File: src/rtl/datapath_pkg.sv
// Shared datapath definitions: write-back select codes, default widths and the
// constant returned on the dedicated constant select code.
package datapath_pkg;

  localparam int DP_WIDTH     = 32;
  localparam int DP_CONST_VAL = 227;

  // Write-back source select codes of the multicycle MIPS datapath
  localparam int SRC_ALUOUT = 0;
  localparam int SRC_SLS    = 1;
  localparam int SRC_LO     = 2;
  localparam int SRC_HI     = 3;
  localparam int SRC_SHIFT  = 4;
  localparam int SRC_LT     = 5;
  localparam int SRC_SEXT   = 6;
  localparam int SRC_SHL16  = 7;
  localparam int SRC_REGA   = 8;
  localparam int SRC_REGB   = 9;
  localparam int SRC_CONST  = 10;

  localparam int DP_N_SRC   = SRC_CONST;
  localparam int DP_SEL_W   = 4;
  localparam int DP_CNT_W   = 16;

  typedef enum logic {
    ST_EMPTY = 1'b0,
    ST_FULL  = 1'b1
  } wb_state_t;

endpackage

File: src/rtl/wb_source_mux.sv
// Combinational indexed select over N_SRC flattened sources plus one constant
// code; any code above the constant code yields zero and raises o_illegal.
module wb_source_mux #(
  parameter int WIDTH     = 32,
  parameter int N_SRC     = 10,
  parameter int SEL_W     = 4,
  parameter int CONST_VAL = 227
) (
  input  logic [N_SRC*WIDTH-1:0] src_data,
  input  logic [SEL_W-1:0]       sel,
  output logic [WIDTH-1:0]       o_data,
  output logic                   o_illegal
);

  localparam logic [SEL_W-1:0] LP_CONST_SEL = SEL_W'(N_SRC);
  localparam logic [WIDTH-1:0] LP_CONST     = WIDTH'(CONST_VAL);

  // Zero default keeps the output defined for every select value
  always_comb begin
    o_data    = '0;
    o_illegal = 1'b0;
    for (int i = 0; i < N_SRC; i++) begin
      if (sel == SEL_W'(i)) begin
        o_data = src_data[i*WIDTH +: WIDTH];
      end
    end
    if (sel == LP_CONST_SEL) begin
      o_data = LP_CONST;
    end
    if (sel > LP_CONST_SEL) begin
      o_illegal = 1'b1;
    end
  end

endmodule

File: src/rtl/wb_source_select_reg.sv
// Registered write-back source select: one-deep output register with
// valid/ready on both sides, flush, sticky illegal-select flag and transfer count.
module wb_source_select_reg
  import datapath_pkg::*;
#(
  parameter int WIDTH     = DP_WIDTH,
  parameter int N_SRC     = DP_N_SRC,
  parameter int SEL_W     = DP_SEL_W,
  parameter int CONST_VAL = DP_CONST_VAL,
  parameter int CNT_W     = DP_CNT_W
) (
  input  logic                   clk,
  input  logic                   reset,
  input  logic [N_SRC*WIDTH-1:0] src_data,
  input  logic [SEL_W-1:0]       sel,
  input  logic                   in_valid,
  output logic                   in_ready,
  input  logic                   flush,
  output logic [WIDTH-1:0]       out_data,
  output logic [SEL_W-1:0]       out_sel,
  output logic                   out_valid,
  input  logic                   out_ready,
  output logic                   sel_err,
  output logic [CNT_W-1:0]       xfer_count
);

  wb_state_t         r_state;
  logic [WIDTH-1:0]  r_out_data;
  logic [SEL_W-1:0]  r_out_sel;
  logic              r_sel_err;
  logic [CNT_W-1:0]  r_xfer_count;

  logic [WIDTH-1:0]  w_mux_data;
  logic              w_mux_illegal;
  logic              w_full;
  logic              w_in_ready;
  logic              w_drain;
  logic              w_capture;

  wb_source_mux #(
    .WIDTH     (WIDTH),
    .N_SRC     (N_SRC),
    .SEL_W     (SEL_W),
    .CONST_VAL (CONST_VAL)
  ) u_mux (
    .src_data  (src_data),
    .sel       (sel),
    .o_data    (w_mux_data),
    .o_illegal (w_mux_illegal)
  );

  // A full register accepts new data only in the cycle it is being drained
  assign w_full     = (r_state == ST_FULL);
  assign w_in_ready = !w_full || out_ready;
  assign w_drain    = w_full && out_ready;
  assign w_capture  = in_valid && w_in_ready;

  // Flush wins over drain and capture; sel_err survives everything but reset
  always_ff @(posedge clk) begin
    if (!reset) begin
      r_state      <= ST_EMPTY;
      r_out_data   <= '0;
      r_out_sel    <= '0;
      r_sel_err    <= 1'b0;
      r_xfer_count <= '0;
    end else if (flush) begin
      r_state <= ST_EMPTY;
    end else begin
      if (w_drain) begin
        r_xfer_count <= r_xfer_count + CNT_W'(1);
      end
      if (w_capture) begin
        r_out_data <= w_mux_data;
        r_out_sel  <= sel;
        r_state    <= ST_FULL;
        if (w_mux_illegal) begin
          r_sel_err <= 1'b1;
        end
      end else if (w_drain) begin
        r_state <= ST_EMPTY;
      end
    end
  end

  assign in_ready   = w_in_ready;
  assign out_valid  = w_full;
  assign out_data   = r_out_data;
  assign out_sel    = r_out_sel;
  assign sel_err    = r_sel_err;
  assign xfer_count = r_xfer_count;

endmodule

File: config.mk
export PLATFORM = asap7
export DESIGN_NAME = wb_source_select_reg
export DESIGN_NICKNAME = d
export VERILOG_FILES = /design/src/rtl/datapath_pkg.sv /design/src/rtl/wb_source_mux.sv /design/src/rtl/wb_source_select_reg.sv
export SDC_FILE = /design/constraint.sdc
export NUM_CORES = 1
export LEC_CHECK = 0
export ABC_AREA = 1
export BUFFER_PORTS_ARGS = -buffer_cell BUFx2_ASAP7_75t_R
export CAP_MARGIN = 10
export CORE_ASPECT_RATIO = 0.8
export CORE_UTILIZATION = 49
export CORNER = BC
export CTS_BUF_LIST = BUFx16f_ASAP7_75t_R
export DETAILED_ROUTE_END_ITERATION = 10
export PLACE_DENSITY_LB_ADDON = 0.05
export SLEW_MARGIN = 15
export SYNTH_ARGS = -nofsm -noshare
export SYNTH_HDL_FRONTEND = slang
export SYNTH_HIERARCHICAL = 1
export SYNTH_MINIMUM_KEEP_SIZE = 0
export SYNTH_SLANG_ARGS = --single-unit
File: constraint.sdc
# times in ps, capacitances in fF
create_clock -name clk -period 235 [get_ports clk]
set_clock_uncertainty 15 [all_clocks]
set_input_delay 23.5 -clock clk [delete_from_list [all_inputs] [get_ports clk]]
set_output_delay 23.5 -clock clk [all_outputs]
set_load 5 [all_outputs]
After elaboration in Yosys (flattened, before gate mapping)
Cells that the tools add are included.

cells by class
  reductions and logical operators = 10
  equality and inequality tests = 10
  bitwise operators = 2
  multiplexer cells = 14
  magnitude comparators = 1
  add/subtract/negate cells = 1

operator list
  operator                                              number
  two-way mux 32 bit                                    11
  adder 16 x 1 -> 16 bit, second input constant         1
  equality test 4 x 3 -> 1 bit, second input constant   4
  equality test 4 bit, second input constant            3
  equality test 4 x 2 -> 1 bit, second input constant   2
  equality test 4 x 1 -> 1 bit, second input constant   1
  greater-than comparator 4 bit, second input constant  1
  logical NOT 4 bit                                     1
  AND reduction 2 bit                                   2
  two-way mux 1 bit                                     3
  AND reduction 3 bit                                   1
  logical AND 1 bit                                     2
  inverter 1 bit                                        2
  nonzero test 2 bit                                    1
  OR reduction 2 bit                                    1
  logical NOT 1 bit                                     1
  logical OR 1 bit                                      1

word-level totals
  bits of input ports = 329
  output and inout bits = 55
  bits in registers = 54

Logic depth before layout (Yosys ltp)
Gate-level depths: netlist of run 1.

  depth after elaboration = 12
  mapped depth = 12

Hierarchy
Netlist of run 1, hierarchy kept.

modules (own cells, without submodules)
  module                cells an instance  sequential area each (um2)  times used  area an instance (um2)
  wb_source_mux         578                0.000                       1           62.432
  wb_source_select_reg  328                15.746                      1           39.453

Least setup slack after synthesis of run 1
No wires, ideal clock.

  path kind = in2reg
  start point = in sel[3]
  end point = reg r_out_data[12] (netlist: out_data[12])
  buffers on the path = 2
  path slack = 14.1 ps
  setup time = 15.1 ps
  required time = 204.9 ps
  arrival time = 190.8 ps
  cell stages on the path = 12
  cell sequence = BUFx4f -> INVx2 -> NAND2x2 -> NOR2x1 -> INVx2 -> BUFx3 -> OA21x2 -> OAI21x1 -> NAND2x1 -> INVx1 -> AOI21x1 -> OA21x2

between the ends
  word-level cells in the longest chain between the ends = 12
  elaborated cells on any way between the ends = 22
  classes of those cells = eq/ne (10); mux (11); reduce/logical (1)

ends and longest elaborated chain
  what                              line                        RTL
  start, declared                   wb_source_select_reg.sv:15  input logic [SEL_W-1:0] sel,
  logical NOT 4 bit                 wb_source_mux.sv:23         if (sel == SEL_W'(i)) begin
  two-way mux 32 bit (10 in a row)  wb_source_mux.sv:23
  two-way mux 32 bit (*)            wb_source_mux.sv:27         if (sel == LP_CONST_SEL) begin
  named net w_mux_data[12]          wb_source_select_reg.sv:33  logic [WIDTH-1:0] w_mux_data;
  end signal, assigned              wb_source_select_reg.sv:73  r_out_data <= w_mux_data;
  end, declared                     wb_source_select_reg.sv:28  logic [WIDTH-1:0] r_out_data;

The timed path passes the listed nets; every way through them passes the cells marked *.
A chain may end at the register's enable or synchronous reset.

Worst setup path in the final report of run 1
  start point = reg r_state (netlist: out_valid)
  end point = reg r_out_data[0] (netlist: out_data[0])

between the ends
  word-level cells in the longest chain between the ends = 4

ends and longest elaborated chain
  what                                  line                        RTL
  start, declared                       wb_source_select_reg.sv:27  wb_state_t r_state;
  start signal, assigned                wb_source_select_reg.sv:61  r_state <= ST_EMPTY;
  start signal, assigned                wb_source_select_reg.sv:67  r_state <= ST_EMPTY;
  start signal, assigned                wb_source_select_reg.sv:75  r_state <= ST_FULL;
  logical NOT 1 bit                     wb_source_select_reg.sv:54  assign w_in_ready = !w_full || out_ready;
  logical OR 1 bit                      wb_source_select_reg.sv:54
  logical AND 1 bit                     wb_source_select_reg.sv:56  assign w_capture = in_valid && w_in_ready;
  AND reduction 2 bit (no source line)  -

Every way passes these cells.

==> metrics.cfg, run 1 <==
[grt]
globalRouteTotalUtil_pct = 14.7
first_global_vias = 8874
pin_count_of_the_biggest_net_entering_global_routing = 38
grt_remaining_overflow = 0
grt_first_pass_wirelength_um = 4900
grtUsagem3_pct = 23.9
gr-usage-m4_pct = 7.34
grt_util_m2_pct = 34.2
top_usage_layer = M2

[floorplanning]
overall_die_area_um2 = 270
rows = 47
placeableCoreArea_um2 = 204
io_pins = 384
initial_core_util_pct = 49.9
die_h_um = 14.9
floorplan.die.width_um = 18.1

[detailed_routing]
drcViolationCount = 0
vias = 9488
routed_wirelength_um = 3310
detailedRoute.firstIterationViolations = 110
wire_per_inst_um = 2.39
detail_route.vias_per_cell = 6.85
antenna_left = 0
detailedRoute.firstPassIterationCount = 4

[clocking]
cts_setup_buffers = 0
tritoncts_num_sinks = 54
cts_buffers = 5
cts-root-to-sink-buffers = 2
cts.hold.buffers_added = 1
clock_latency_on_the_worst_skew_pair_ps = 33
cts.htree.levels = 2
cts-root-buf = BUFx16f_ASAP7_75t_R
clk_pin_slew_worst_paths_ps = 11
tritoncts = done
post_cts.resized_instances = 0

[layout]
n_antenna_cell = 0
layout-area-overhead-vs-synth_pct = 32.3
top_library_cells_by_usage_in_the_layout_fill_and_taps_aside = BUFx2_ASAP7_75t_R (384), INVx1_ASAP7_75t_R (135), NOR2x1_ASAP7_75t_R (118)
nets = 1619
share_of_final_layout_standard_cells_stronger_than_drive_strength_1_pct = 45.0
multiInputGateArea_um2 = 73.8
finish.instance_area_um2 = 135
layout_commonest_cell = BUFx2_ASAP7_75t_R
register_area_um2 = 15.7
fillers = 1227

[worst_hold_path]
hp-class = in -> reg
min-delay-start = in_valid

[pwr]
pwrdens_nw_per_um2 = 8910
power.ir.vdd_worst_mv = 6.62
internal_power_of_the_cells_mw = 0.789
power.share.clock_pct = 29.2
p_leak_nw = 87.2
power_switching_share_pct = 34.3
share_comb_of_total_power_pct = 39.7
seqPwrFrac_pct = 31.2
p_sw_mw = 0.412

[setup_path]
worst_setup_path_end_kind = flop
worst_setup_path_start_kind = flop
worst-endpoint-arrival_ps = 213
required_ps = 246
cp_max_fo = 37
cp-startpoint = out_valid
criticalPathCategory = reg -> reg
r2r_start = out_valid

[timing]
timing.setup.tns_ps = 0
slew_violations = 0
rsz_0062_raised_after_global_routing = no
timing.final.hold_violations = 0
max_slew.worst_pin.slew_ps = 78.5
worst_rel_slew_slack_pct = 75.5
period_share_pct = 85.6
post-route-min-period_ps = 201
setup_viol = 0
achievable-frequency_mhz = 4970
finalWorstSetupSlack_ps = 33.8

[status]
outcome = finished clean

[placement]
io_buffers = 383
gp_congestion = 0.605
placement_setup_slack_ps = 2.12
place_area_um2 = 133
place_hpwl_um = 2840

[yosys]
syn-mean-instance-area_um2 = 0.112
netlist_area_um2 = 102
synth_nets = 1235
synth.yosys.seq_area_share_pct = 15.5
post_synth_inst_count = 906
ys_types = 31
synth-seq-cells = 54
yosys_warnings = 33

[flow_run]
timing.max_cap.violations = 0

-- cell families after synthesis --
family | Yosys count | synth area share [%]
AO/OA/AOI/OAI | 189 | 23.5
flip-flops | 54 | 15.5
AND/OR/NAND/NOR | 457 | 48.9
buffers and inverters | 206 | 12.2
-- layer usage --
layer	vias to the layer above	routed length [µm]
M1	3733	-
M2	4730	1210
M3	795	1300
M4	224	517
M5	4	283
M6	2	0
M7	-	0
-- worst max-delay path: stages, from the launching register on --
cell and delay [ps]:
DFFHQNx1_ASAP7_75t_R 50, INVx5_ASAP7_75t_R 11, NAND2x2_ASAP7_75t_R 12, AND3x2_ASAP7_75t_R 25
BUFx6f_ASAP7_75t_R 22, AND2x2_ASAP7_75t_R 22, OA21x2_ASAP7_75t_R 15
-- stage by stage --
step / hold slack (ps) / cells / power, mW / util, %
after floorplan: 19.2 / 906 / 0.671 / -
after global placement: 24.6 / 1376 / 0.858 / 65.1
after detailed placement: 25.5 / 1376 / 0.859 / 65.1
after CTS: 5.99 / 1385 / 1.20 / 66.0
after global routing: 5.73 / 1385 / 1.23 / 66.0
final: 8.29 / 1385 / 1.20 / 66.0
-- power groups by stage --
stage                     Clock, mW  Combinational (mW)  Sequential [mW]
after floorplan                   0               0.288            0.383
after global placement            0               0.474            0.384
after detailed placement          0               0.475            0.384
after CTS                     0.352               0.476            0.375
after global routing          0.365               0.494            0.374
final                         0.350               0.476            0.374
-- synth_stat cells, drive strengths merged --
library cell,n,share of area (%)
AND2,41,3.7
AND3,64,5.5
AND4,1,0.10
AO21,4,0.34
AOI21,30,3.4
AOI211,1,0.17
AOI22,3,0.43
AOI221,27,5.4
BUF,61,5.8
DFFHQN,54,15
INV,145,6.4
NAND2,103,9.1
NAND3,107,17
NOR2,125,11
NOR3,15,2.4
OA21,69,6.9
OA211,1,0.11
OAI21,37,4.2
OAI22,17,2.4
OR4,1,0.10
-- registers in the layout (all words and copies together) (netlist names) --
| name | cells |
|---|---|
| out_sel | 4 |
| out_valid | 1 |
| xfer_count | 16 |
| out_data | 32 |
| sel_err | 1 |
-- layout make-up --
| cell class | instances | area share (%) |
|---|---|---|
| clock buffer | 5 | 1.19 |
| clock inverter | 3 | 0.184 |
| inverter | 145 | 4.85 |
| multi-input combinational | 646 | 54.8 |
| sequential | 54 | 11.7 |
| tap | 94 | 2.03 |
| timing repair buffer | 438 | 25.3 |
-- path summary, 6_finish.rpt --
check	to	slack, ps	depth (start not counted)
worst min register to register	xfer_count[6]	26	1
worst min-delay path	out_valid	8	3
worst max-delay path	out_data[0]	34	6
worst max register to register	out_data[0]	34	6
No activity file was read; power rests on OpenSTA's default activity.
==> run 2, diff against run 1 <==
--- a/config.mk
+++ b/config.mk
@@ -14,6 +14,7 @@
 export CTS_BUF_LIST = BUFx16f_ASAP7_75t_R
 export DETAILED_ROUTE_END_ITERATION = 10
 export PLACE_DENSITY_LB_ADDON = 0.05
+export RECOVER_POWER = 50
 export SLEW_MARGIN = 15
 export SYNTH_ARGS = -nofsm -noshare
 export SYNTH_HDL_FRONTEND = slang
==> constraint.sdc (replaced) <==
# times in ps, capacitances in fF
create_clock -name clk -period 230 [get_ports clk]
set_clock_uncertainty 15 [all_clocks]
set_input_delay 23 -clock clk [delete_from_list [all_inputs] [get_ports clk]]
set_output_delay 23 -clock clk [all_outputs]
set_load 5 [all_outputs]
==> run 2 against run 1 <==
Core utilization increased by 0.26 points. Total power increased by 1.9%. Register-to-register slack got worse by 8 ps. Critical path type unchanged. Final area grew 0.40%.
==> metrics.cfg, run 2 (synthesis gave the netlist of run 1 again) <==
[status]
outcome = finished clean

[setup_path]
rr_endpoint = out_data[29]
cp-endpoint = out_data[29]
required_ps = 241
cp-startpoint = out_valid
worst_setup_path_start_kind = flop
r2r.worst_path.cells = 6
r2r_start = out_valid
worst_setup_path_end_kind = flop
criticalPathCategory = reg -> reg
cp_max_fo = 37
rrSetupSlack_ps = 26
worst-endpoint-arrival_ps = 216

[layout]
final_core_utilization_pct = 66.3
finish.instance_area_um2 = 135
largest_reg_flops = 32
nets = 1626
layout_commonest_cell = BUFx2_ASAP7_75t_R
layout-area-overhead-vs-synth_pct = 32.8
n_antenna_cell = 0
top_library_cells_by_usage_in_the_layout_fill_and_taps_aside = BUFx2_ASAP7_75t_R (384), INVx1_ASAP7_75t_R (135), NOR2x1_ASAP7_75t_R (118)
fillers = 1225
share_of_final_layout_standard_cells_stronger_than_drive_strength_1_pct = 45.2

[floorplanning]
floorplan.die.width_um = 18.1
placeableCoreArea_um2 = 204
overall_die_area_um2 = 270
die_h_um = 14.9
rows = 47
initial_core_util_pct = 49.9
io_pins = 384

[placement]
place_area_um2 = 134
place_hpwl_um = 2860
gp_congestion = 0.616
io_buffers = 383

[detailed_routing]
routed-wl-m3_um = 1310
detailroute.wirelength.m4_um = 542
vias = 9579
wire_per_inst_um = 2.40
drcViolationCount = 0
detailedRoute.firstIterationViolations = 106
drt-m2-wl_um = 1190
routed_wirelength_um = 3330
detailedRoute.firstPassIterationCount = 4
antenna_left = 0
detail_route.vias_per_cell = 6.89

[timing]
timing.setup.tns_ps = 0
rsz_0062_raised_after_global_routing = no
final.hold.worst_slack_ps = 8.36
max_slew.worst_pin.slew_ps = 83.2
timing.final.hold_violations = 0
worst_rel_slew_slack_pct = 74.0
setup_viol = 0
slew_violations = 0
achievable-frequency_mhz = 4890
post-route-min-period_ps = 204
period_share_pct = 88.9

[clocking]
cts_buffers = 5
post_cts.resized_instances = 0
cts-root-buf = BUFx16f_ASAP7_75t_R
cts-root-to-sink-buffers = 2
tritoncts_num_sinks = 54
clk_pin_slew_worst_paths_ps = 11
clock_latency_on_the_worst_skew_pair_ps = 33
cts.htree.levels = 2
tritoncts = done

[grt]
grt_remaining_overflow = 0
globalRouteTotalUtil_pct = 14.7
grt_first_pass_wirelength_um = 4940
first_global_vias = 9065
pin_count_of_the_biggest_net_entering_global_routing = 38

[pwr]
p_leak_nw = 87.9
power.ir.vdd_worst_mv = 7.01
post-layout-total-power_mw = 1.22
pwrdens_nw_per_um2 = 9040

[flow_run]
timing.max_cap.violations = 0

[worst_hold_path]
hp-class = in -> reg

run 2: cell count changes in the layout (fill, tap and decap cells not counted):
cell	previous run	this run
BUFx24_ASAP7_75t_R	1	0
BUFx3_ASAP7_75t_R	36	37
BUFx6f_ASAP7_75t_R	17	24
INVx3_ASAP7_75t_R	1	0
NAND2x1_ASAP7_75t_R	98	99
NAND2x2_ASAP7_75t_R	5	4
run 2: worst min path at each step:
stage / from / endpoint / slack (ps) / depth (start not counted)
2_1_floorplan: in_valid / out_valid / 19 / 1
3_3_place_gp: xfer_count[6] / xfer_count[6] / 24 / 1
3_5_place_dp: xfer_count[6] / xfer_count[6] / 25 / 1
4_1_cts: in_valid / out_valid / 6 / 3
5_1_grt: in_valid / out_valid / 8 / 3
6_report: in_valid / out_valid / 8 / 3
run 2: what timing repair did:
action / in CTS / in global routing
endpoints found under the hold margin: 1 / 0
hold buffers: 1 / 0
setup buffers: 0 / 0
endpoints found under the setup margin: 0 / 0
run 2: critical path, cell delays in order (launching register included):
cell	delay (ps)
DFFHQNx1_ASAP7_75t_R	50
INVx5_ASAP7_75t_R	10
NAND2x1_ASAP7_75t_R	15
AND3x2_ASAP7_75t_R	27
BUFx6f_ASAP7_75t_R	20
AND2x2_ASAP7_75t_R	22
OA21x2_ASAP7_75t_R	15
run 2: power by group:
| part | switching [mW] | internal (mW) |
|---|---|---|
| clock network | 0.148 | 0.204 |
| registers | 0.00902 | 0.373 |
| logic | 0.261 | 0.228 |
| total | 0.418 | 0.805 |
run 2: area by class of cell:
| cell class | instances | area (µm²) | area share, % |
|---|---|---|---|
| multi-input combinational | 646 | 73.8 | 54.5 |
| clock inverter | 2 | 0.175 | 0.129 |
| timing repair buffer | 445 | 34.7 | 25.7 |
| inverter | 145 | 6.53 | 4.83 |
| sequential | 54 | 15.7 | 11.6 |
| tap | 94 | 2.74 | 2.03 |
| clock buffer | 5 | 1.60 | 1.19 |
run 2: layer usage:
| layer | vias up | track usage, % |
|---|---|---|
| M7 | - | 0 |
| M6 | 2 | 0 |
| M5 | 4 | 7.21 |
| M4 | 225 | 7.91 |
| M3 | 794 | 24.5 |
| M2 | 4808 | 33.3 |
| M1 | 3746 | - |
run 2: per-stage QoR:
| step | worst slack, ps | std cells |
|---|---|---|
| 6_report | 25.5 | 1391 |
| 3_5_place_dp | 0.422 | 1383 |
| 3_3_place_gp | 2.70 | 1383 |
| 5_1_grt | 18.5 | 1391 |
| 4_1_cts | 36.3 | 1391 |
| 2_1_floorplan | 9.57 | 906 |
==> run 3, diff against run 2 <==
--- a/config.mk
+++ b/config.mk
@@ -11,7 +11,6 @@
 export CORE_ASPECT_RATIO = 0.8
 export CORE_UTILIZATION = 49
 export CORNER = BC
-export CTS_BUF_LIST = BUFx16f_ASAP7_75t_R
 export DETAILED_ROUTE_END_ITERATION = 10
 export PLACE_DENSITY_LB_ADDON = 0.05
 export RECOVER_POWER = 50
==> run 3 against run 2 <==
Via count grew 0.91%. Total power shrank 11%. First-iteration DRC count rose by 14%. Combinational power hardly changed. Worst hold slack worse by 7.3 ps. Critical endpoint unchanged. Non-clock buffer count grew 8. Core utilization down 0.19 points. Final cell count up 0.58%.
==> metrics.cfg, run 3 (synthesis gave the netlist of run 1 again) <==
[timing]
timing.setup.tns_ps = 0
final.hold.worst_slack_ps = 1.01
max_slew.worst_pin.slew_ps = 79.6
setup_viol = 0
timing.final.hold_violations = 0
finalWorstSetupSlack_ps = 22.6
achievable-frequency_mhz = 4820
slew_violations = 0
post-route-min-period_ps = 207
worst_rel_slew_slack_pct = 75.1
period_share_pct = 90.2
rsz_0062_raised_after_global_routing = no

[setup_path]
criticalPathCategory = reg -> reg
count_of_buffering_cells_on_the_critical_path_with_inverters_included = 2
worst-endpoint-arrival_ps = 231
timing.critical_path.slowest_stage_cell = DFFHQNx1_ASAP7_75t_R
required_ps = 254
worst_setup_path_start_kind = flop
crit_path_cell_trace = INVx5 > NAND2x1 > AND3x2 > BUFx6f > AND2x2 > OA21x2
rr_endpoint = out_data[29]
r2r_start = out_valid
rrSetupSlack_ps = 23
cp_max_fo = 37
dominant_delay_contributor_by_cell_family_on_the_critical_path = simple AND/OR/NAND/NOR gates
worst_path_largest_cell_delay_ps = 53
r2r.worst_path.cells = 6
worst_setup_path_end_kind = flop

[detailed_routing]
antenna_left = 0
vias = 9666
detailedRoute.firstIterationViolations = 121
detail_route.vias_per_cell = 6.91
drcViolationCount = 0
detailedRoute.firstPassIterationCount = 4
wire_per_inst_um = 2.39
routed_wirelength_um = 3350

[pwr]
power.ir.vdd_worst_mv = 4.80
pwrdens_nw_per_um2 = 8040
post-layout-total-power_mw = 1.09
p_leak_nw = 87.2

[floorplanning]
overall_die_area_um2 = 270
die_h_um = 14.9
floorplan.die.width_um = 18.1
placeableCoreArea_um2 = 204
rows = 47
initial_core_util_pct = 49.9
io_pins = 384

[flow_run]
timing.max_cap.violations = 0

[worst_hold_path]
instance_count_along_the_most_critical_hold_path = 5
min-delay-start = src_data[307]
hp-class = in -> reg
min_to = out_data[19]

[layout]
fillers = 1234
n_antenna_cell = 0
nets = 1634
finalNonFillerCells = 1399
share_of_final_layout_standard_cells_stronger_than_drive_strength_1_pct = 45.4
largest_reg_flops = 32
top_library_cells_by_usage_in_the_layout_fill_and_taps_aside = BUFx2_ASAP7_75t_R (392), INVx1_ASAP7_75t_R (135), NOR2x1_ASAP7_75t_R (119)
layout-area-overhead-vs-synth_pct = 32.4
layout_commonest_cell = BUFx2_ASAP7_75t_R

[clocking]
cts-root-to-sink-buffers = 2
clk_pin_slew_worst_paths_ps = 24
post_cts.resized_instances = 0
cts-root-buf = BUFx4_ASAP7_75t_R
cts.htree.levels = 2
tritoncts = done
clock_latency_on_the_worst_skew_pair_ps = 46
tritoncts_num_sinks = 54
cts.hold.buffers_added = 9
cts_setup_buffers = 0
cts_buffers = 5

[grt]
pin_count_of_the_biggest_net_entering_global_routing = 38
first_global_vias = 9112
grt_remaining_overflow = 0
grt_first_pass_wirelength_um = 4960
globalRouteTotalUtil_pct = 14.8

[placement]
gp_congestion = 0.616
placement_setup_slack_ps = 0.422
place_hpwl_um = 2860
placed_cells_incl_taps = 1383
io_buffers = 383

[status]
outcome = finished clean

## run 3: layout make-up
cell class | instances | area [µm²] | share of cell area (%)
Clock buffer | 6 | 0.744 | 0.551
Clock inverter | 1 | 0.117 | 0.0864
Sequential cell | 54 | 15.7 | 11.7
Tap cell | 94 | 2.74 | 2.03
Inverter | 145 | 6.53 | 4.84
Timing Repair Buffer | 453 | 35.3 | 26.2
Multi-Input combinational cell | 646 | 73.7 | 54.6
## run 3: metrics by stage
| step | instance area [µm²] | util [%] |
|---|---|---|
| after floorplan | 102 | - |
| after CTS | 135 | 66.1 |
| after global routing | 135 | 66.1 |
| after global placement | 134 | 65.4 |
| after detailed placement | 134 | 65.4 |
| final | 135 | 66.1 |
## run 3: power breakdown
group / switching, mW / internal [mW] / leakage (nW)
Combinational: 0.262 / 0.230 / 77.7
Sequential: 0.00901 / 0.369 / 8.87
Clock: 0.128 / 0.0867 / 0.707
## run 3: how the worst max path moves through the flow
stage	from	end	slack (ps)	depth (start not counted)
6_report	out_valid	out_data[29]	23	6
5_1_grt	out_valid	out_sel[1]	14	6
4_1_cts	out_valid	out_data[5]	35	6
3_5_place_dp	sel[2]	out_data[0]	0.4	10
3_3_place_gp	sel[2]	out_data[12]	3	11
2_1_floorplan	sel[3]	out_data[12]	10	12
## run 3: layer usage
layer / global-route usage (%) / part of all wire [%] / vias to the layer above / routed length, µm
M1: - / - / 3762 / -
M5: 7.42 / 8.4 / 4 / 283
M2: 33.4 / 36 / 4890 / 1200
M6: 0 / 0 / 2 / 0
M7: 0 / 0 / - / 0
M4: 7.81 / 16 / 222 / 535
M3: 24.7 / 40 / 786 / 1330
## run 3: worst reg2reg max path, stage delays in order (launching register included)
cell                  delay (ps)
DFFHQNx1_ASAP7_75t_R          53
INVx5_ASAP7_75t_R             10
NAND2x1_ASAP7_75t_R           15
AND3x2_ASAP7_75t_R            28
BUFx6f_ASAP7_75t_R            21
AND2x2_ASAP7_75t_R            44
OA21x2_ASAP7_75t_R            15
